===== config.mk =====
export PLATFORM = ihp-sg13g2
export DESIGN_NAME = column_sweep_ctrl
export DESIGN_NICKNAME = d
export VERILOG_FILES = /design/src/rtl/column_sweep_ctrl.sv
export SDC_FILE = /design/constraint.sdc
export NUM_CORES = 2
export LEC_CHECK = 0
export BUFFER_PORTS_ARGS = -buffer_cell sg13g2_buf_4
export CORE_MARGIN = 18
export CORE_UTILIZATION = 61
export DETAILED_ROUTE_END_ITERATION = 10
export GPL_ROUTABILITY_DRIVEN = 1
export GPL_TIMING_DRIVEN = 0
export PLACE_DENSITY = 0.89
export SYNTH_ARGS = -nofsm -noshare
export SYNTH_HDL_FRONTEND = slang
export SYNTH_SLANG_ARGS = --single-unit

===== constraint.sdc =====
create_clock -name clk -period 34.6 [get_ports clk]
set_input_delay 10.38 -clock clk [delete_from_list [all_inputs] [get_ports clk]]
set_output_delay 10.38 -clock clk [all_outputs]
set_load 0.005 [all_outputs]

===== src/rtl/column_sweep_ctrl.sv =====
`default_nettype none
// ============================================================================
//  Module   : compute / column_sweep_ctrl
//  Purpose  : One Jacobi relaxation sweep of a grid column in 5.27 fixed
//             point. Streams center/left/right rows, forms the up/center/down
//             window, injects Dirichlet boundaries and writes the updated
//             nodes into the opposite ping-pong bank.
//  Revision : 1.0 - initial release
// ============================================================================

// Single node update: c + alpha*(up+down+left+right-4c), wrapping 5.27.
// Nodes pinned at +8.0 / -8.0 are source terminals and pass through.
module compute (
    input  logic [31:0] alpha,
    input  logic [31:0] center,
    input  logic [31:0] up,
    input  logic [31:0] down,
    input  logic [31:0] left,
    input  logic [31:0] right,
    output logic [31:0] result
);
    logic [31:0] w_sum;
    logic [63:0] w_prod;
    logic        w_pinned;
    logic        w_unused_prod;

    assign w_sum    = up + down + left + right - {center[29:0], 2'b00};
    // Low 64 bits of the sign-extended product equal the signed product.
    assign w_prod   = {{32{alpha[31]}}, alpha} * {{32{w_sum[31]}}, w_sum};
    assign w_pinned = (center == 32'h4000_0000) || (center == 32'hC000_0000);
    assign result   = w_pinned ? center : (center + w_prod[58:27]);

    // Bits discarded by the 5.27 rescale.
    assign w_unused_prod = ^{w_prod[63:59], w_prod[26:0]};
endmodule

module column_sweep_ctrl #(
    parameter int ROWS = 32,
    parameter int AW   = 8
) (
    input  logic          clk,
    input  logic          rst_n,
    input  logic          start,
    input  logic [31:0]   alpha,
    input  logic [31:0]   bnd_value,
    input  logic          edge_left,
    input  logic          edge_right,
    output logic [AW-1:0] rd_addr,
    input  logic [31:0]   q_center,
    input  logic [31:0]   q_left,
    input  logic [31:0]   q_right,
    output logic          wr_en,
    output logic [AW-1:0] wr_addr,
    output logic [31:0]   wr_data,
    output logic          buf_sel,
    output logic          busy,
    output logic          done,
    output logic [15:0]   sweep_count
);
    localparam logic [1:0]    S_IDLE  = 2'd0;
    localparam logic [1:0]    S_RUN   = 2'd1;
    localparam logic [1:0]    S_DRAIN = 2'd2;
    localparam logic [1:0]    S_DONE  = 2'd3;
    localparam logic [AW-1:0] c_last  = AW'(ROWS - 1);

    logic [1:0]    r_state;
    logic [1:0]    r_drain;
    logic [AW-1:0] r_rd_addr;
    logic [31:0]   r_alpha;
    logic [31:0]   r_bnd;
    logic          r_edge_l;
    logic          r_edge_r;
    logic          r_buf_sel;
    logic [15:0]   r_count;

    // Read-data stage (row whose words are on q_* this cycle).
    logic          r_q_vld;
    logic [AW-1:0] r_q_row;
    // Compute stage: window center row and its aligned neighbors.
    logic          r_c_vld;
    logic [AW-1:0] r_c_row;
    logic [31:0]   r_win_u;
    logic [31:0]   r_win_c;
    logic [31:0]   r_left_d;
    logic [31:0]   r_right_d;

    logic          r_wr_en;
    logic [AW-1:0] r_wr_addr;
    logic [31:0]   r_wr_data;

    logic [31:0]   w_down;
    logic [31:0]   w_result;

    // Sequencer: accepts start, walks read addresses, drains, closes the sweep.
    always_ff @(posedge clk or negedge rst_n) begin
        if (!rst_n) begin
            r_state   <= S_IDLE;
            r_drain   <= 2'd0;
            r_rd_addr <= '0;
            r_alpha   <= 32'd0;
            r_bnd     <= 32'd0;
            r_edge_l  <= 1'b0;
            r_edge_r  <= 1'b0;
            r_buf_sel <= 1'b0;
            r_count   <= 16'd0;
        end else begin
            case (r_state)
                S_IDLE: begin
                    if (start) begin
                        r_state   <= S_RUN;
                        r_rd_addr <= '0;
                        r_drain   <= 2'd0;
                        r_alpha   <= alpha;
                        r_bnd     <= bnd_value;
                        r_edge_l  <= edge_left;
                        r_edge_r  <= edge_right;
                    end
                end
                S_RUN: begin
                    if (r_rd_addr == c_last) begin
                        r_state <= S_DRAIN;
                        r_drain <= 2'd0;
                    end else begin
                        r_rd_addr <= r_rd_addr + 1'b1;
                    end
                end
                S_DRAIN: begin
                    // Three cycles cover memory latency, window and write stage.
                    if (r_drain == 2'd2) begin
                        r_state   <= S_DONE;
                        r_buf_sel <= ~r_buf_sel;
                        r_count   <= r_count + 16'd1;
                    end else begin
                        r_drain <= r_drain + 2'd1;
                    end
                end
                S_DONE:  r_state <= S_IDLE;
                default: r_state <= S_IDLE;
            endcase
        end
    end

    // Window shift on each returned center word; neighbors delayed to match.
    always_ff @(posedge clk or negedge rst_n) begin
        if (!rst_n) begin
            r_q_vld   <= 1'b0;
            r_q_row   <= '0;
            r_c_vld   <= 1'b0;
            r_c_row   <= '0;
            r_win_u   <= 32'd0;
            r_win_c   <= 32'd0;
            r_left_d  <= 32'd0;
            r_right_d <= 32'd0;
        end else begin
            r_q_vld <= (r_state == S_RUN);
            r_q_row <= r_rd_addr;
            r_c_vld <= r_q_vld;
            r_c_row <= r_q_row;
            if (r_q_vld) begin
                r_win_c   <= q_center;
                r_win_u   <= (r_q_row == '0) ? r_bnd : r_win_c;
                r_left_d  <= r_edge_l ? r_bnd : q_left;
                r_right_d <= r_edge_r ? r_bnd : q_right;
            end
        end
    end

    // The down neighbor is the live center read (row+1); past the last row
    // no read exists, so the boundary value takes its place.
    assign w_down = (r_c_row == c_last) ? r_bnd : q_center;

    compute u_compute (
        .alpha  (r_alpha),
        .center (r_win_c),
        .up     (r_win_u),
        .down   (w_down),
        .left   (r_left_d),
        .right  (r_right_d),
        .result (w_result)
    );

    // Registered write port into the destination bank.
    always_ff @(posedge clk or negedge rst_n) begin
        if (!rst_n) begin
            r_wr_en   <= 1'b0;
            r_wr_addr <= '0;
            r_wr_data <= 32'd0;
        end else begin
            r_wr_en <= r_c_vld;
            if (r_c_vld) begin
                r_wr_addr <= r_c_row;
                r_wr_data <= w_result;
            end
        end
    end

    assign rd_addr     = r_rd_addr;
    assign wr_en       = r_wr_en;
    assign wr_addr     = r_wr_addr;
    assign wr_data     = r_wr_data;
    assign buf_sel     = r_buf_sel;
    assign busy        = (r_state != S_IDLE);
    assign done        = (r_state == S_DONE);
    assign sweep_count = r_count;
endmodule
`default_nettype wire

==> metrics <==
Hold Path Stages=0; share of cells above drive strength 1=0.0667; crit-path leading delay family=buffers and inverters; Post-Syn Instances=12700; dominant synthesized flop cell=dfrbpq_1; Final Util=0.659; GPL Wtd Cong=0.724; Routed Wire Length=460 mm; number of antenna violations at the first check in global routing=1; Critical Path Most Common Cell=o21ai_1; synth unique cells=39; die height=512 um; fillers=11600; Register Area=13800 um^2; Metal2 wire length=167 mm; Post-CTS Setup Bufs=0; n_diodes=0; GRT Overall Usage=0.216; Metal4 wire len=92.8 mm; Metal3 WL=179 mm; clock sink count=282; Avg Vias per Cell=7.21; first-pass GRT wire length=659 mm; register area share after synthesis=0.100; RSZ-0062 raised after global routing=false; most frequent cells in the layout=1736 x buf_1, 1705 x nand2_1, 1631 x xnor2_1; Tap Cells=0; Reg2Reg Depth=94; endpoints failing hold=0; reg2reg end=wr_data[31]; gr ovfl total=0; CP peak stage delay=0.45 ns; critical path data arrival time=23.44 ns; Least-Margin Pin Slew=0.901 ns; worst rel slew slack=0.641; share of the synthesized area in the top cell type=0.171; Post-Syn Area per Cell=10.9 um^2; TNS Setup=0 ns; drt pass-1 iters=8; multi-input logic area=107000 um^2; CP Max Fanout=8; I/O Pins=233; Max-Cap Viols=0; core area=225000 um^2; Worst Hold Launch=r_q_vld; WHS Endpoint=r_c_vld; synth top area cells=xnor2_1 17%, dfrbpq_1 10%, nand2_1 9.0%; Netlist Area Pre-Place=138000 um^2; port bufs=231; Initial Utilization=0.615; Die X=512 um; Synthesized Nets=12800; pins over their fanout limit=0; # rows=125; Antenna Nets Post-Route=0; CP max stage cell=xnor2_1; clk slew on worst S/H paths=0.02 ns; Layout Nets=13700; reg2reg setup slack=20.79 ns; Worst-Skew Late Latency=0.31 ns; CTS tree=built; Synth area leader=xnor2_1; die area=262000 um^2; Synth Register Bits=282; average routed wire per standard cell=34.0 um; initial DRC count=12000; TritonCTS Buffers=45; final worst path period need=23.26 ns; CTS Hold Bufs=0; clk buf depth=3; Tightest Hold Check Type=register to register; crit path buf inv count=33; hpwl dp=392 mm; Final Max Slew Viols=0; WP data required=34.78 ns; vias in the first global route=86400; period utilisation layout=0.672; reg-to-reg startpoint=r_c_row[1]; Area growth syn-to-layout=7.19%; fmax=43.0 MHz; largest net degree at the start of global routing=9; status=completed; Hold WS=0.201 ns; yosys warns=1; H-tree depth=3; Root Buffer=buf_16; commonest non-fill, non-tap cell in the layout=buf_1; via count=97500; Final setup viols=0; # resized after CTS=0; CP Launch Type=input pin; critical path type=input pin to register; # DRC=0; Max Clock Skew=0.0345 ns; crit path capture type=register
-- sequential cells by signal, indices dropped and copies added, names as in the netlist, 16 cells and up --
| register | count |
|---|---|
| r_right_d | 32 |
| r_bnd | 32 |
| r_alpha | 32 |
| r_win_u | 32 |
| sweep_count | 16 |
| r_win_c | 32 |
| r_left_d | 32 |
| wr_data | 32 |
-- cells in the mapped netlist (all sizes together) (248+ instances only) --
cell	count
nand3	389
a21oi	1033
nor2	1140
o21ai	1141
nor2b	248
buf	1680
nand2	1714
xnor2	1631
a21o	357
and2	304
inv	352
xor2	562
dfrbpq	282
-- metrics by stage --
stage / setup WS, ns / std cells / area (um^2)
final: 11.34 / 13500 / 148000
after floorplan: 15.77 / 12700 / 138000
after global placement: 13.87 / 12900 / 141000
after global routing: 10.79 / 13500 / 148000
after CTS: 11.81 / 13500 / 148000
after detailed placement: 11.55 / 13500 / 146000
-- kinds of logic after synthesis --
| kind of cell | count (synthesis) | share of synthesized area |
|---|---|---|
| AOI/OAI and AO/OA | 2963 | 0.215 |
| muxes | 228 | 0.0300 |
| xor gates and xnor gates | 2193 | 0.230 |
| and+or+nand+nor | 4954 | 0.301 |
| buffers and inverters | 2032 | 0.123 |
| DFF | 282 | 0.100 |
-- cell type report --
| type | instances | area share |
|---|---|---|
| Timing Repair Buffer | 827 | 0.0519 |
| Clock buffer | 50 | 0.0152 |
| Buffer | 1680 | 0.102 |
| Inverter | 352 | 0.0130 |
| Multi-Input combinational cell | 10300 | 0.724 |
| Clock inverter | 2 | 0.0000858 |
| Sequential cell | 282 | 0.0933 |
-- how the worst max path moves through the flow --
stage                        endpoint  slack [ns]  depth (start not counted)   startpoint
after detailed placement  wr_data[31]       11.55                         92  q_center[2]
after global routing      wr_data[28]       10.79                         92  q_center[2]
final                     wr_data[31]       11.34                         92  q_center[2]
after CTS                 wr_data[31]       11.81                         92  q_center[2]
after floorplan           wr_data[31]       15.77                         79  q_center[2]
after global placement    wr_data[31]       13.87                         83  q_center[2]
-- metal layers --
metal   GRT usage  part of all wire  vias to the layer above
Metal5     0.0216             0.046                        -
Metal4     0.0909              0.20                     1566
Metal3      0.316              0.39                     9648
Metal2      0.455              0.36                    42900
Metal1          -                 -                    43500
Power is left out: the tool's default activity adds up to more than one toggle a clock period on the data nets, which glitch-free logic cannot reach.
